$ cat config.mk
export PLATFORM = ihp-sg13g2
export DESIGN_NAME = apb_csr_arbiter
export DESIGN_NICKNAME = d
export VERILOG_FILES = /design/src/rtl/apb_arb_pkg.sv /design/src/rtl/rr_arb2.sv /design/src/rtl/apb_csr_arbiter.sv
export SDC_FILE = /design/constraint.sdc
export NUM_CORES = 1
export LEC_CHECK = 0
export ABC_CLOCK_PERIOD_IN_PS = 2950
export BUFFER_PORTS_ARGS = -buffer_cell sg13g2_buf_1
export CORE_MARGIN = 30
export CORE_UTILIZATION = 54
export CTS_BUF_LIST = sg13g2_buf_4 sg13g2_buf_8
export DETAILED_ROUTE_END_ITERATION = 6
export PLACE_DENSITY = 0.89
export REMOVE_ABC_BUFFERS = 1
export SLEW_MARGIN = 20
export SYNTH_ARGS = -nofsm -noshare
export SYNTH_HDL_FRONTEND = slang
export SYNTH_HIERARCHICAL = 1
export SYNTH_SLANG_ARGS = --single-unit
$ cat constraint.sdc
create_clock -name pclk -period 2.95 [get_ports pclk]
set_input_delay 0.295 -clock pclk [delete_from_list [all_inputs] [get_ports pclk]]
set_output_delay 0.295 -clock pclk [all_outputs]
set_load 0.005 [all_outputs]
$ cat src/rtl/apb_arb_pkg.sv
// Shared types and constants for the two-requester APB3 CSR arbiter.
// Latency: none (definitions only).
// Backpressure: none (definitions only).
package apb_arb_pkg;

    typedef enum logic [1:0] {
        IDLE   = 2'd0,
        SETUP  = 2'd1,
        ACCESS = 2'd2
    } state_e;

    localparam logic APB_OK    = 1'b0;
    localparam logic APB_ERROR = 1'b1;

    localparam int NUM_REQ = 2;

    // One-hot vector with only the bit of requester idx set.
    function automatic logic [NUM_REQ-1:0] owner_onehot(input logic idx);
        logic [NUM_REQ-1:0] oh;
        oh      = '0;
        oh[idx] = 1'b1;
        return oh;
    endfunction

endpackage

$ cat src/rtl/rr_arb2.sv
// Two-way round-robin grant: on a tie, the port that did not win last time wins.
// Latency: purely combinational.
// Backpressure: grant_o is zero while enable_i is low.
// Ports: valid_i[1:0] requests, last_grant_i previous winner, enable_i grant enable,
//        grant_o[1:0] one-hot grant, next_last_o winner to remember if granted.
module rr_arb2 (
    input  logic [1:0] valid_i,
    input  logic       last_grant_i,
    input  logic       enable_i,
    output logic [1:0] grant_o,
    output logic       next_last_o
);

    always_comb begin
        grant_o     = 2'b00;
        next_last_o = last_grant_i;
        if (enable_i) begin
            if (valid_i == 2'b11) begin
                grant_o = last_grant_i ? 2'b01 : 2'b10;
            end else begin
                grant_o = valid_i;
            end
        end
        if (grant_o[1]) begin
            next_last_o = 1'b1;
        end else if (grant_o[0]) begin
            next_last_o = 1'b0;
        end
    end

endmodule

$ cat src/rtl/apb_csr_arbiter.sv
// Two-requester APB3 master sharing one CSR slave, round-robin arbitration.
// Latency: 3 cycles accept->done with no wait states; +1 per wait state, abort after TIMEOUT waits.
// Backpressure: reqN_ready only in IDLE; valid may be held indefinitely while busy.
// Ports: pclk/preset_n; req0_*/req1_* command in (valid/write/addr/wdata), ready/done/rdata/err out;
//        m_psel/m_penable/m_pwrite/m_paddr/m_pwdata APB out; m_prdata/m_pready/m_pslverr APB in.
module apb_csr_arbiter
    import apb_arb_pkg::*;
#(
    parameter int unsigned TIMEOUT = 16
) (
    input  logic        pclk,
    input  logic        preset_n,

    input  logic        req0_valid,
    input  logic        req0_write,
    input  logic [31:0] req0_addr,
    input  logic [31:0] req0_wdata,
    output logic        req0_ready,
    output logic        req0_done,
    output logic [31:0] req0_rdata,
    output logic        req0_err,

    input  logic        req1_valid,
    input  logic        req1_write,
    input  logic [31:0] req1_addr,
    input  logic [31:0] req1_wdata,
    output logic        req1_ready,
    output logic        req1_done,
    output logic [31:0] req1_rdata,
    output logic        req1_err,

    output logic        m_psel,
    output logic        m_penable,
    output logic        m_pwrite,
    output logic [31:0] m_paddr,
    output logic [31:0] m_pwdata,
    input  logic [31:0] m_prdata,
    input  logic        m_pready,
    input  logic        m_pslverr
);

    localparam bit              TO_EN  = (TIMEOUT != 0);
    localparam int              CW     = (TIMEOUT > 0) ? $clog2(TIMEOUT + 1) : 1;
    localparam logic [CW-1:0]   TO_LIM = CW'(TIMEOUT);

    state_e                     state_q, state_d;
    logic                       last_grant_q;
    logic                       owner_q;
    logic                       psel_q, penable_q, pwrite_q;
    logic [31:0]                paddr_q, pwdata_q;
    logic [CW-1:0]              wait_cnt_q;
    logic [NUM_REQ-1:0]         done_q;
    logic [NUM_REQ-1:0]         err_q;
    logic [NUM_REQ-1:0][31:0]   rdata_q;

    logic [1:0]                 grant;
    logic                       next_last;
    logic                       accept;
    logic                       xfer_ok;
    logic                       timed_out;
    logic                       complete;

    rr_arb2 u_rr_arb2 (
        .valid_i      ({req1_valid, req0_valid}),
        .last_grant_i (last_grant_q),
        .enable_i     (state_q == IDLE),
        .grant_o      (grant),
        .next_last_o  (next_last)
    );

    assign accept = |grant;

    // A slave response in the same cycle as the limit is honoured rather than aborted.
    assign xfer_ok   = (state_q == ACCESS) && m_pready;
    assign timed_out = TO_EN && (state_q == ACCESS) && !m_pready && (wait_cnt_q == TO_LIM);
    assign complete  = xfer_ok || timed_out;

    always_comb begin
        state_d = state_q;
        case (state_q)
            IDLE:    if (accept)   state_d = SETUP;
            SETUP:                 state_d = ACCESS;
            ACCESS:  if (complete) state_d = IDLE;
            default:               state_d = IDLE;
        endcase
    end

    always_ff @(posedge pclk or negedge preset_n) begin
        if (!preset_n) begin
            state_q <= IDLE;
        end else begin
            state_q <= state_d;
        end
    end

    always_ff @(posedge pclk or negedge preset_n) begin
        if (!preset_n) begin
            last_grant_q <= 1'b1;
            owner_q      <= 1'b0;
            psel_q       <= 1'b0;
            penable_q    <= 1'b0;
            pwrite_q     <= 1'b0;
            paddr_q      <= '0;
            pwdata_q     <= '0;
            wait_cnt_q   <= '0;
            done_q       <= '0;
            err_q        <= {NUM_REQ{APB_OK}};
            rdata_q      <= '0;
        end else begin
            done_q <= '0;

            if (accept) begin
                owner_q      <= grant[1];
                last_grant_q <= next_last;
                paddr_q      <= grant[1] ? req1_addr  : req0_addr;
                pwdata_q     <= grant[1] ? req1_wdata : req0_wdata;
                pwrite_q     <= grant[1] ? req1_write : req0_write;
                psel_q       <= 1'b1;
            end

            if (state_q == SETUP) begin
                penable_q  <= 1'b1;
                wait_cnt_q <= '0;
            end

            if (state_q == ACCESS) begin
                if (complete) begin
                    psel_q    <= 1'b0;
                    penable_q <= 1'b0;
                end else if (TO_EN) begin
                    wait_cnt_q <= wait_cnt_q + CW'(1);
                end
            end

            // Only the owner's response registers move; an abort reports error with zero data.
            if (complete) begin
                done_q           <= owner_onehot(owner_q);
                err_q[owner_q]   <= xfer_ok ? m_pslverr : APB_ERROR;
                rdata_q[owner_q] <= (xfer_ok && !pwrite_q) ? m_prdata : 32'h0;
            end
        end
    end

    assign req0_ready = grant[0];
    assign req1_ready = grant[1];
    assign req0_done  = done_q[0];
    assign req1_done  = done_q[1];
    assign req0_rdata = rdata_q[0];
    assign req1_rdata = rdata_q[1];
    assign req0_err   = err_q[0];
    assign req1_err   = err_q[1];

    assign m_psel    = psel_q;
    assign m_penable = penable_q;
    assign m_pwrite  = pwrite_q;
    assign m_paddr   = paddr_q;
    assign m_pwdata  = pwdata_q;

endmodule

==> results.md, run 1 <==
### Run status
- run status: complete, but fails checks
- violated checks: max-fanout violations

### Floorplanning
- starting utilization of the core area: 54.88%
- count of inserted tapcells: 0
- I/O pin cnt: 305
- number of rows created at floorplan: 39
- die area: 43910 µm²
- vertical die dimension: 209.5 µm
- core region area: 22010 µm²
- Die Span X: 209.5 µm

### Synth
- fraction of the yosys area taken by sequential cells: 58.41%
- average footprint of a synthesized cell: 16.61 µm²
- mux contribution to synthesized area: 0.4507%
- number of storage elements in the synthesis netlist: 144
- Syn Std Cell Area: 12080 µm²
- post-synthesis share of cell area spent on and, or, nand and nor gates: 17.02%
- combinational family with the most area after synthesis: simple AND/OR/NAND/NOR gates
- Yosys Warn Count: 4
- library cell occupying the most area in the post-synthesis netlist: sg13g2_dfrbpq_1
- count of cell types in the netlist: 27
- post-synthesis cell count: 727
- portion of synthesized cell area occupied by the leading cell type: 58.41%
- area fraction in compound gates after synthesis: 15.89%
- xor-xnor portion of the synthesized cell area: 0%
- top cells by area, synth: sg13g2_dfrbpq_1 (58%), sg13g2_o21ai_1 (10%), sg13g2_a21oi_1 (5.3%), sg13g2_and2_1 (5.2%), sg13g2_nand3_1 (5.0%)

### Finish
- commonest cells after routing, fill and taps aside: sg13g2_buf_1 (402), sg13g2_dfrbpq_1 (144), sg13g2_o21ai_1 (135)
- ratio of cells with drive above 1 in the final layout: 4.837%
- total number of nets in the final design: 1291
- commonest non-fill, non-tap cell in the layout: sg13g2_buf_1
- number of fill cells: 952
- Area growth, synth to finish: 29.76%
- diode insertion count for antenna repair: 0
- Finished Cell Area: 15670 µm²

### Global routing
- maximum number of pins on one net before global-route repair: 17
- final global-route overflow total: 0
- Total GRT Usage: 10.64%
- wire length of the first global-routing pass: 52.54 mm
- antenna violations before repair: 0
- vias in the first global route: 6774

### Timing
- relative max-transition margin: 77.23%
- count of final setup violators: 0
- maximum achievable frequency: 0.5585 GHz
- number of max-fanout violations in the final report: 1
- minimum clock period: 1.791 ns
- worst setup skew after layout: 0.009149 ns
- setup repair after global routing missed its margin: no
- Slew @ Worst Pin: 0.5709 ns
- sum of negative setup slack: 0 ns
- total count of max-transition violations in the final report: 0
- Period Utilization, post-route: 60.70%
- final worst-path setup slack: 1.159 ns
- Hold Vio Cnt, Final: 0

### Clock network
- total of cells resized after clock tree synthesis: 0
- H-Tree Level Count: 5
- cell at the root of the clock tree: sg13g2_buf_8
- number of buffers inserted to repair setup after CTS: 0
- clock tree from TritonCTS: built
- clock-pin slew on the worst setup and hold paths: 0.02 ns
- Clock Sink Count: 144
- CTS Hold Buffers Added: 0
- number of buffers created by CTS: 49
- clock latency on the worst-skew pair: 0.30 ns
- Clock Tree Buf Depth: 3

### Placement
- area of placed instances: 14430 µm²
- total half-perimeter wirelength after legalization and detailed placement: 28.75 mm
- Place WS: 1.189 ns
- number of buffers added on ports: 304
- Final Wtd Congestion: 0.6355

### Pwr
- Pleak: 510.0 nW
- IR Drop Worst-Case VDD: 7623 µV
- power per cell area: 510.5 nW/µm²

### Route
- remaining routing DRC violations: 0
- number of DRC violations after detailed-routing iteration 0: 397
- detailed-route wire length per cell: 31.42 µm
- number of nets with antenna violations after routing: 0
- detailed-route via count: 6615
- total length of routed wires: 35.73 mm
- router iterations before antenna repair: 4
- via density per instance: 5.818

### Critical path
- worst path required time: 3.11 ns
- kind of capture point of the worst setup path: flip-flop
- CP Max Fanout: 8
- sequence of cells on the critical path: nor2_1 > nand2_1 > a21oi_1 > buf_1 > buf_1 > buf_1 > buf_1 > and2_1 > a21oi_1 > o21ai_1
- critical-path cell with the highest stage delay: sg13g2_a21oi_1
- Largest stage delay, worst path: 0.28 ns
- cell type with the highest occurrence count on the critical path: sg13g2_buf_1
- startpoint type of the worst setup path: flip-flop
- critical path start-end classification: flip-flop to flip-flop
- critical path data arrival time: 1.95 ns

### Run
- max-capacitance violation count: 0

### Min path
- hold crit path type: input pin to flip-flop

-- registers in the layout, indices dropped and copies added, names as in the netlist --
| name | cells |
|---|---|
| last_grant_q | 1 |
| state_q | 2 |
| m_psel | 1 |
| m_pwdata | 32 |
| m_pwrite | 1 |
| req0_rdata | 32 |
| req1_rdata | 32 |
| wait_cnt_q | 5 |
| done_q | 2 |
| m_penable | 1 |
| m_paddr | 32 |
| err_q | 2 |
| owner_q | 1 |
-- worst max-delay path: cells and delay by family (launching register included) --
kind	cells	cell delay, ns
buf+inv	4	0.64
compound gates	3	0.43
simple gates	3	0.37
flops	1	0.22
-- per-layer routing --
layer   up-vias  track usage (%)  routed length, µm
Metal1     3341                -                  -
Metal2     3075            25.00              17360
Metal3      197            18.11              17330
Metal4        2           0.1572               1022
Metal5        -                0                  9
-- worst paths after layout --
check | cells after the start | slack [ns] | startpoint | endpoint
max reg2reg | 10 | 1.16 | state_q[1]$_DFFE_PN0P_ | m_pwdata[2]$_DFFE_PN0P_
max | 10 | 1.16 | state_q[1]$_DFFE_PN0P_ | m_pwdata[2]$_DFFE_PN0P_
max in group asynchronous | 4 | 1.85 | preset_n | m_paddr[26]$_DFFE_PN0P_
min | 3 | 0.16 | req1_addr[11] | m_paddr[11]$_DFFE_PN0P_
min reg2reg | 2 | 0.29 | req0_rdata[17]$_DFFE_PN0P_ | req0_rdata[17]$_DFFE_PN0P_
min in group asynchronous | 2 | 0.43 | preset_n | req1_rdata[14]$_DFFE_PN0P_
-- kinds of logic (layout without fill, tap and decap cells) --
group                  Yosys count  count (layout)
flip-flops                     144             144
buffers and inverters          133             543
AO/OA/AOI/OAI                  210             210
multiplexers                     3               3
AND/OR/NAND/NOR                237             237
-- report_power, final --
part	internal, mW	total, mW	switching, mW
Combinational	0.782	1.95	1.17
Clock	1.23	1.87	0.644
Sequential	3.86	4.18	0.320
Total	5.87	8.00	2.13
-- area by class of cell --
cell class              instances  area [µm²]  share of cell area [%]
clock buffers                  49        1156                   7.375
clock inverters                16       87.09                  0.5557
inverters                      76       426.4                   2.721
multi-input cells             450        4030                   25.71
flip-flops and latches        144        7054                   45.02
repair buffers                402        2918                   18.62
-- synth_stat cells --
cell type / count
sg13g2_a21oi_1: 70
sg13g2_nand2b_1: 1
sg13g2_nor2_1: 6
sg13g2_a21o_1: 3
sg13g2_nand3_1: 66
sg13g2_and4_2: 1
sg13g2_buf_2: 9
sg13g2_nor3_1: 3
sg13g2_o21ai_1: 135
sg13g2_nor3_2: 1
sg13g2_nand3b_1: 4
sg13g2_a22oi_1: 2
sg13g2_buf_1: 38
sg13g2_nand4_1: 7
sg13g2_nand2_1: 73
sg13g2_nor2b_2: 1
sg13g2_buf_8: 7
sg13g2_inv_4: 2
sg13g2_inv_2: 1
sg13g2_dfrbpq_1: 144
sg13g2_nor2b_1: 3
sg13g2_and3_1: 1
sg13g2_inv_1: 73
sg13g2_and2_1: 69
sg13g2_mux2_1: 3
sg13g2_buf_4: 3
sg13g2_or2_1: 1
-- stage by stage --
stage               util, %  instances  hold slack, ns  total power, mW
floorplan                 -        670          0.2732            5.058
global placement      65.56       1072          0.2738            6.018
detailed placement    65.56       1072          0.2887            6.109
CTS                   71.21       1137          0.1411            8.025
global route          71.21       1137          0.1456            8.385
finish                71.21       1137          0.1591            7.999
No activity file was read; power rests on OpenSTA's default activity.
==> inputs of run 2 (changes only) <==
--- a/config.mk
+++ b/config.mk
@@ -5,13 +5,13 @@
 export SDC_FILE = /design/constraint.sdc
 export NUM_CORES = 1
 export LEC_CHECK = 0
-export ABC_CLOCK_PERIOD_IN_PS = 2950
+export ABC_CLOCK_PERIOD_IN_PS = 1700
 export BUFFER_PORTS_ARGS = -buffer_cell sg13g2_buf_1
 export CORE_MARGIN = 30
-export CORE_UTILIZATION = 54
+export CORE_UTILIZATION = 50
 export CTS_BUF_LIST = sg13g2_buf_4 sg13g2_buf_8
 export DETAILED_ROUTE_END_ITERATION = 6
-export PLACE_DENSITY = 0.89
+export PLACE_DENSITY = 0.83
 export REMOVE_ABC_BUFFERS = 1
 export SLEW_MARGIN = 20
 export SYNTH_ARGS = -nofsm -noshare
==> constraint.sdc (replaced) <==
create_clock -name pclk -period 1.7 [get_ports pclk]
set_input_delay 0.17 -clock pclk [delete_from_list [all_inputs] [get_ports pclk]]
set_output_delay 0.17 -clock pclk [all_outputs]
set_load 0.005 [all_outputs]
==> run 2 against run 1 <==
The run still ends with max-fanout violations unresolved. Global-route usage shrank 0.95 points. Clock power grew 73%. Highest routed layer unchanged. Critical path depth shrank 4. Register-to-register slack lost 0.91 ns. Combinational power grew 75%. Cell count grew 2.0%. Via count shrank 1.5%. Largest cell class unchanged. Critical path type is now flip-flop to output pin. Routed wire length shrank 3.7%. Sequential power grew 72%. Power grew 73%. Die area grew 5.7%.
==> results.md, run 2 (synthesis results as in run 1) <==
### Timing
- count of final setup violators: 0, unchanged
- final worst-path setup slack: 0.1775 ns, -0.9819 ns
- minimum clock period: 1.523 ns
- number of max-fanout violations in the final report: 1, unchanged
- Slew @ Worst Pin: 0.3905 ns, -0.1804 ns
- worst setup skew after layout: 0.007743 ns, -0.001405 ns
- relative max-transition margin: 84.43%, +7.2 points
- setup repair after global routing missed its margin: no
- total count of max-transition violations in the final report: 0, unchanged
- Period Utilization, post-route: 89.56%
- maximum achievable frequency: 0.6568 GHz
- sum of negative setup slack: 0 ns, unchanged
- Hold Vio Cnt, Final: 0, unchanged

### Finish
- Area growth, synth to finish: 31.64%
- commonest non-fill, non-tap cell in the layout: sg13g2_buf_1
- number of fill cells: 1197, +26%
- total number of nets in the final design: 1314, +1.8%
- ratio of cells with drive above 1 in the final layout: 5.690%, +0.85 points
- diode insertion count for antenna repair: 0, unchanged
- commonest cells after routing, fill and taps aside: sg13g2_buf_1 (414), sg13g2_dfrbpq_1 (144), sg13g2_o21ai_1 (135)

### Route
- via density per instance: 5.616, -3.5%
- remaining routing DRC violations: 0, unchanged
- WL Metal3: 17.16 mm, -0.97%
- length of routed wiring on Metal2: 16.37 mm, -5.7%
- detailed-route wire length per cell: 29.65 µm, -5.6%
- total length of routed wires: 34.39 mm, -3.7%
- number of nets with antenna violations after routing: 0, unchanged
- number of DRC violations after detailed-routing iteration 0: 366, -7.8%
- total Metal4 wirelength after detailed routing: 812 µm, -21%
- detailed-route via count: 6514, -1.5%
- router iterations before antenna repair: 5, +1
- max layer used: Metal5

### Pwr
- Power, Total: 13.87 mW, +73%
- power per cell area: 872.3 nW/µm², +71%
- IR Drop Worst-Case VDD: 15690 µV, +110%
- Pleak: 608.2 nW, +19%

### Clock network
- Clock Tree Buf Depth: 3, unchanged
- total of cells resized after clock tree synthesis: 0, unchanged
- clock latency on the worst-skew pair: 0.30 ns, about the same
- cell at the root of the clock tree: sg13g2_buf_8
- CTS Hold Buffers Added: 0, unchanged
- clock-pin slew on the worst setup and hold paths: 0.03 ns, about the same
- number of buffers created by CTS: 49, unchanged
- Clock Sink Count: 144, unchanged
- clock tree from TritonCTS: built
- H-Tree Level Count: 5, unchanged
- number of buffers inserted to repair setup after CTS: 0, unchanged

### Placement
- Final Wtd Congestion: 0.6508, +2.4%
- Place WS: 0.2436 ns, -0.9457 ns
- total half-perimeter wirelength after legalization and detailed placement: 28.85 mm, +0.34%
- number of buffers added on ports: 304, unchanged

### Floorplanning
- count of inserted tapcells: 0, unchanged
- die area: 46400 µm², +5.7%
- core region area: 24030 µm², +9.2%
- I/O pin cnt: 305, unchanged
- starting utilization of the core area: 50.26%, -4.6 points
- number of rows created at floorplan: 41, +5.1%
- Die Span X: 215.4 µm, +2.8%
- vertical die dimension: 215.4 µm, +2.8%

### Run status
- violated checks: max-fanout violations
- run status: complete, but fails checks

### Global routing
- maximum number of pins on one net before global-route repair: 17, unchanged
- final global-route overflow total: 0, unchanged
- antenna violations before repair: 0, unchanged
- vias in the first global route: 6640, -2.0%
- Total GRT Usage: 9.690%, -0.95 points
- wire length of the first global-routing pass: 49.62 mm, -5.6%

### Critical path
- critical path start-end classification: flip-flop to output pin
- worst reg2reg startpoint: state_q[1]$_DFFE_PN0P_
- kind of capture point of the worst setup path: output pin
- Reg2Reg Depth: 7, -3
- R2R Path End: req0_rdata[26]$_DFFE_PN0P_
- worst path required time: 1.53 ns, -1.58 ns
- CP Max Fanout: 8, unchanged
- critical path data arrival time: 1.35 ns, -0.60 ns
- startpoint type of the worst setup path: flip-flop
- reg-to-reg setup timing slack: 0.25 ns, -0.91 ns

### Min path
- Cells on Worst Hold Path: 3, unchanged
- hold crit path type: input pin to flip-flop
- Hold EP: m_pwdata[7]$_DFFE_PN0P_
- beginning of the worst hold path: req1_wdata[7]

### Run
- max-capacitance violation count: 0, unchanged

-- run 2: changes by cell type in the layout (fill, tap and decap cells not counted), sizes merged --
cell | before | now
buf | 451 | 474
-- run 2: cell type report --
class	instances	area, µm²	share of cell area (%)
inverter	76	426.4	2.682
sequential	144	7054	44.37
clock inverter	16	87.09	0.5478
clock buffer	49	1156	7.270
timing repair buffer	425	3144	19.78
multi-input combinational	450	4030	25.35
-- run 2: worst max path at each step --
stage,startpoint,end,cells past startpoint
final,state_q[1]$_DFFE_PN0P_,req0_ready,6
after floorplan,state_q[0]$_DFFE_PN0P_,m_paddr[0]$_DFFE_PN0P_,6
after global routing,state_q[1]$_DFFE_PN0P_,req0_ready,6
after global placement,state_q[1]$_DFFE_PN0P_,m_pwdata[30]$_DFFE_PN0P_,8
after detailed placement,m_pready,req0_rdata[26]$_DFFE_PN0P_,8
after CTS,state_q[1]$_DFFE_PN0P_,req0_ready,6
-- run 2: layer usage --
layer	up-vias	global-route usage, %
Metal4	2	0
Metal2	2984	22.30
Metal3	153	16.98
Metal5	-	0
Metal1	3375	-
-- run 2: stage by stage --
step	cell area (µm²)	hold WS [ns]	std cells	util [%]
floorplan	11510	0.2656	670	-
global placement	14650	0.2755	1094	60.96
detailed placement	14650	0.2876	1095	60.99
CTS	15900	0.01553	1160	66.16
global route	15900	0.006347	1160	66.16
finish	15900	0.03184	1160	66.16
-- run 2: critical path: stages, from the launching register on --
cell	delay (ns)
sg13g2_dfrbpq_1	0.22
sg13g2_nor2_1	0.14
sg13g2_nand2_1	0.10
sg13g2_a21oi_1	0.14
sg13g2_buf_1	0.21
sg13g2_buf_1	0.14
sg13g2_buf_1	0.10
-- run 2: where the power goes --
group | internal, mW | total, mW | switching [mW]
registers | 6.69 | 7.21 | 0.517
clock network | 2.13 | 3.24 | 1.10
logic | 1.42 | 3.42 | 2.01
total | 10.2 | 13.9 | 3.63
==> inputs of run 3 (changes only) <==
--- a/config.mk
+++ b/config.mk
@@ -11,10 +11,10 @@
 export CORE_UTILIZATION = 50
 export CTS_BUF_LIST = sg13g2_buf_4 sg13g2_buf_8
 export DETAILED_ROUTE_END_ITERATION = 6
-export PLACE_DENSITY = 0.83
+export PLACE_DENSITY = 0.84
 export REMOVE_ABC_BUFFERS = 1
+export SETUP_SLACK_MARGIN = 0.4
 export SLEW_MARGIN = 20
 export SYNTH_ARGS = -nofsm -noshare
 export SYNTH_HDL_FRONTEND = slang
-export SYNTH_HIERARCHICAL = 1
 export SYNTH_SLANG_ARGS = --single-unit
==> run 3 against run 2 <==
The run still ends with max-fanout violations unresolved. Die area decreased by 1.7%. Sequential power decreased by 0.7%. Routed wire length decreased by 3.9%. Via count decreased by 6.9%. Sequential share of layout area increased by 1.3 points.
==> results.md, run 3 <==
### Critical path
- kind of capture point of the worst setup path: flip-flop
- CP Max Fanout: 8, unchanged
- critical path start-end classification: flip-flop to flip-flop
- worst path required time: 1.86 ns, +0.33 ns
- critical path data arrival time: 1.41 ns, +0.06 ns
- startpoint type of the worst setup path: flip-flop

### Global routing
- gr busiest metal: Metal2
- maximum number of pins on one net before global-route repair: 17, unchanged
- vias in the first global route: 6326, -4.7%
- antenna violations before repair: 0, unchanged
- global routing usage on Metal4: 0.07706%, +0.077 points
- Metal2 capacity usage during global routing: 21.94%, -0.36 points
- GR Layer Usage Metal3: 16.37%, -0.61 points
- wire length of the first global-routing pass: 47.96 mm, -3.3%
- Total GRT Usage: 9.460%, -0.23 points
- final global-route overflow total: 0, unchanged

### Synth
- count of cell types in the netlist: 28, +3.7%
- xor-xnor portion of the synthesized cell area: 0%, unchanged
- top cells by area, synth: sg13g2_dfrbpq_1 (60%), sg13g2_a21o_1 (6.9%), sg13g2_a22oi_1 (6.5%), sg13g2_nor2_1 (4.2%), sg13g2_nand2_1 (4.0%)
- area fraction in compound gates after synthesis: 20.36%, +4.5 points
- number of storage elements in the synthesis netlist: 144, unchanged
- fraction of the yosys area taken by sequential cells: 59.87%, +1.5 points
- post-synthesis cell count: 648, -11%
- dominant register cell in the synthesized netlist: sg13g2_dfrbpq_1
- Yosys Warn Count: 1, -3
- post-synthesis share of cell area spent on and, or, nand and nor gates: 10.56%, -6.5 points
- top cell types by occurrence after synthesis: sg13g2_dfrbpq_1 (144), sg13g2_inv_1 (76), sg13g2_a22oi_1 (71)
- Syn Std Cell Area: 11790 µm², -2.4%
- combinational family with the most area after synthesis: compound AO/OA/AOI/OAI gates
- library cell occupying the most area in the post-synthesis netlist: sg13g2_dfrbpq_1
- portion of synthesized cell area occupied by the leading cell type: 59.87%, +1.5 points
- most common cell in the synthesized netlist: sg13g2_dfrbpq_1
- average footprint of a synthesized cell: 18.19 µm², +9.5%
- mux contribution to synthesized area: 0%, -0.45 points

### Run status
- run status: complete, but fails checks
- violated checks: max-fanout violations

### Floorplanning
- number of rows created at floorplan: 40, -2.4%
- core region area: 23150 µm², -3.6%
- die area: 45600 µm², -1.7%
- Die Span X: 213.5 µm, -0.87%
- vertical die dimension: 213.5 µm, -0.87%
- starting utilization of the core area: 50.91%, +0.65 points
- count of inserted tapcells: 0, unchanged
- I/O pin cnt: 305, unchanged

### Finish
- ratio of cells with drive above 1 in the final layout: 7.970%, +2.3 points
- combined area of the multi-input logic cells: 3652 µm², -9.4%
- Area growth, synth to finish: 31.14%
- diode insertion count for antenna repair: 0, unchanged
- combined flip-flop and latch cell area: 7056 µm², about the same
- commonest non-fill, non-tap cell in the layout: sg13g2_buf_1
- commonest cells after routing, fill and taps aside: sg13g2_buf_1 (396), sg13g2_dfrbpq_1 (143), sg13g2_inv_1 (92)
- number of fill cells: 1120, -6.4%
- total number of nets in the final design: 1233, -6.2%
- Finished Cell Area: 15460 µm², -2.8%

### Clock network
- cell at the root of the clock tree: sg13g2_buf_8
- clock-pin slew on the worst setup and hold paths: 0.03 ns, about the same
- Clock Tree Buf Depth: 3, unchanged
- clock latency on the worst-skew pair: 0.30 ns, about the same
- clock tree from TritonCTS: built
- Clock Sink Count: 144, unchanged
- H-Tree Level Count: 5, unchanged
- number of buffers created by CTS: 49, unchanged
- CTS Hold Buffers Added: 0, unchanged

### Timing
- maximum achievable frequency: 0.7993 GHz, +22%
- Period Utilization, post-route: 73.59%, -16 points
- relative max-transition margin: 87.27%, +2.8 points
- count of final setup violators: 0, unchanged
- worst setup skew after layout: 0.009022 ns, +0.001279 ns
- minimum clock period: 1.251 ns, -0.2715 ns
- number of max-fanout violations in the final report: 1, unchanged
- total count of max-transition violations in the final report: 0, unchanged
- Hold Vio Cnt, Final: 0, unchanged
- setup repair after global routing missed its margin: yes
- sum of negative setup slack: 0 ns, unchanged
- Slew @ Worst Pin: 0.3191 ns, -0.07133 ns

### Route
- detailed-route via count: 6064, -6.9%
- via density per instance: 5.620, about the same
- total length of routed wires: 33.04 mm, -3.9%
- number of DRC violations after detailed-routing iteration 0: 285, -22%
- remaining routing DRC violations: 0, unchanged
- number of nets with antenna violations after routing: 0, unchanged
- router iterations before antenna repair: 4, -1
- detailed-route wire length per cell: 30.62 µm, +3.3%

### Pwr
- IR Drop Worst-Case VDD: 13730 µV, -12%
- Power, Total: 13.75 mW, -0.83%
- power per cell area: 889.7 nW/µm², +2.0%
- Pleak: 581.4 nW, -4.4%

### Min path
- hold crit path type: input pin to flip-flop

### Placement
- total half-perimeter wirelength after legalization and detailed placement: 27.18 mm, -5.8%
- number of buffers added on ports: 304, unchanged
- area of placed instances: 14080 µm², -3.9%
- Final Wtd Congestion: 0.6218, -4.5%

### Run
- max-capacitance violation count: 0, unchanged

run 3: cell count changes in the layout (fill, tap and decap cells not counted), moves of 47 or more:
cell,delta
sg13g2_o21ai_1,-84
sg13g2_a22oi_1,+69
sg13g2_and2_1,-65
sg13g2_nand3_1,-65
sg13g2_nor2_1,+63
sg13g2_a21o_1,+61
sg13g2_a21oi_1,-47
run 3: layout make-up:
class                   count  area share, %
clock buffers              49          7.477
clock inverters            16         0.5634
inverters                  78          2.817
multi-input cells         379          23.63
flip-flops and latches    144          45.65
repair buffers            413          19.86
run 3: cells by family after synthesis:
family	after synthesis
flops	144
simple gates	160
compound gates	219
buf+inv	125
run 3: report_power, final:
group	internal [mW]	switching, mW
Clock	2.13	1.09
Sequential	6.67	0.487
Combinational	1.43	1.94
Total	10.2	3.51
run 3: critical path: stages, from the launching register on:
cell,delay (ns)
sg13g2_dfrbpq_2,0.22
sg13g2_nor2_2,0.06
sg13g2_buf_1,0.09
sg13g2_o21ai_1,0.14
sg13g2_buf_4,0.21
sg13g2_buf_1,0.09
sg13g2_buf_1,0.15
sg13g2_a21oi_1,0.06
sg13g2_a22oi_1,0.09
run 3: what timing repair did:
item                       in CTS  in global routing
pin swaps                       3                  1
gates cloned                    0                  0
setup buffers                   8                  3
setup endpoints to repair      19                 84
gates resized for setup         1                 14
run 3: worst paths after layout:
| check | start | end | slack (ns) | cells after the start |
|---|---|---|---|---|
| setup / recovery | state_q[0]$_DFFE_PN0P_ | m_pwdata[21]$_DFFE_PN0P_ | 0.45 | 8 |
| hold / removal | req0_wdata[31] | m_pwdata[31]$_DFFE_PN0P_ | 0.04 | 3 |
| setup reg to reg | state_q[0]$_DFFE_PN0P_ | m_pwdata[21]$_DFFE_PN0P_ | 0.45 | 8 |
| hold reg to reg | m_psel$_DFF_PN0_ | m_psel$_DFF_PN0_ | 0.29 | 2 |
| max in group asynchronous | preset_n | m_paddr[0]$_DFFE_PN0P_ | 0.93 | 3 |
| min in group asynchronous | preset_n | req0_rdata[8]$_DFFE_PN0P_ | 0.30 | 2 |
run 3: layer usage:
layer	wire [µm]	share of wire, %
Metal5	0	0
Metal2	16240	49
Metal4	680	2.1
Metal3	16120	49
run 3: per-stage QoR:
stage                     hold slack [ns]  utilization (%)  std cells  setup WS (ns)
final                             0.03763            66.76       1079         0.4490
after global routing              0.01167            66.76       1079         0.3822
after CTS                         0.01525            66.51       1076         0.3941
after detailed placement           0.2865            60.80       1003         0.3860
after global placement             0.2835            60.80       1003         0.4187
after floorplan                    0.2670                -        601        -0.8648
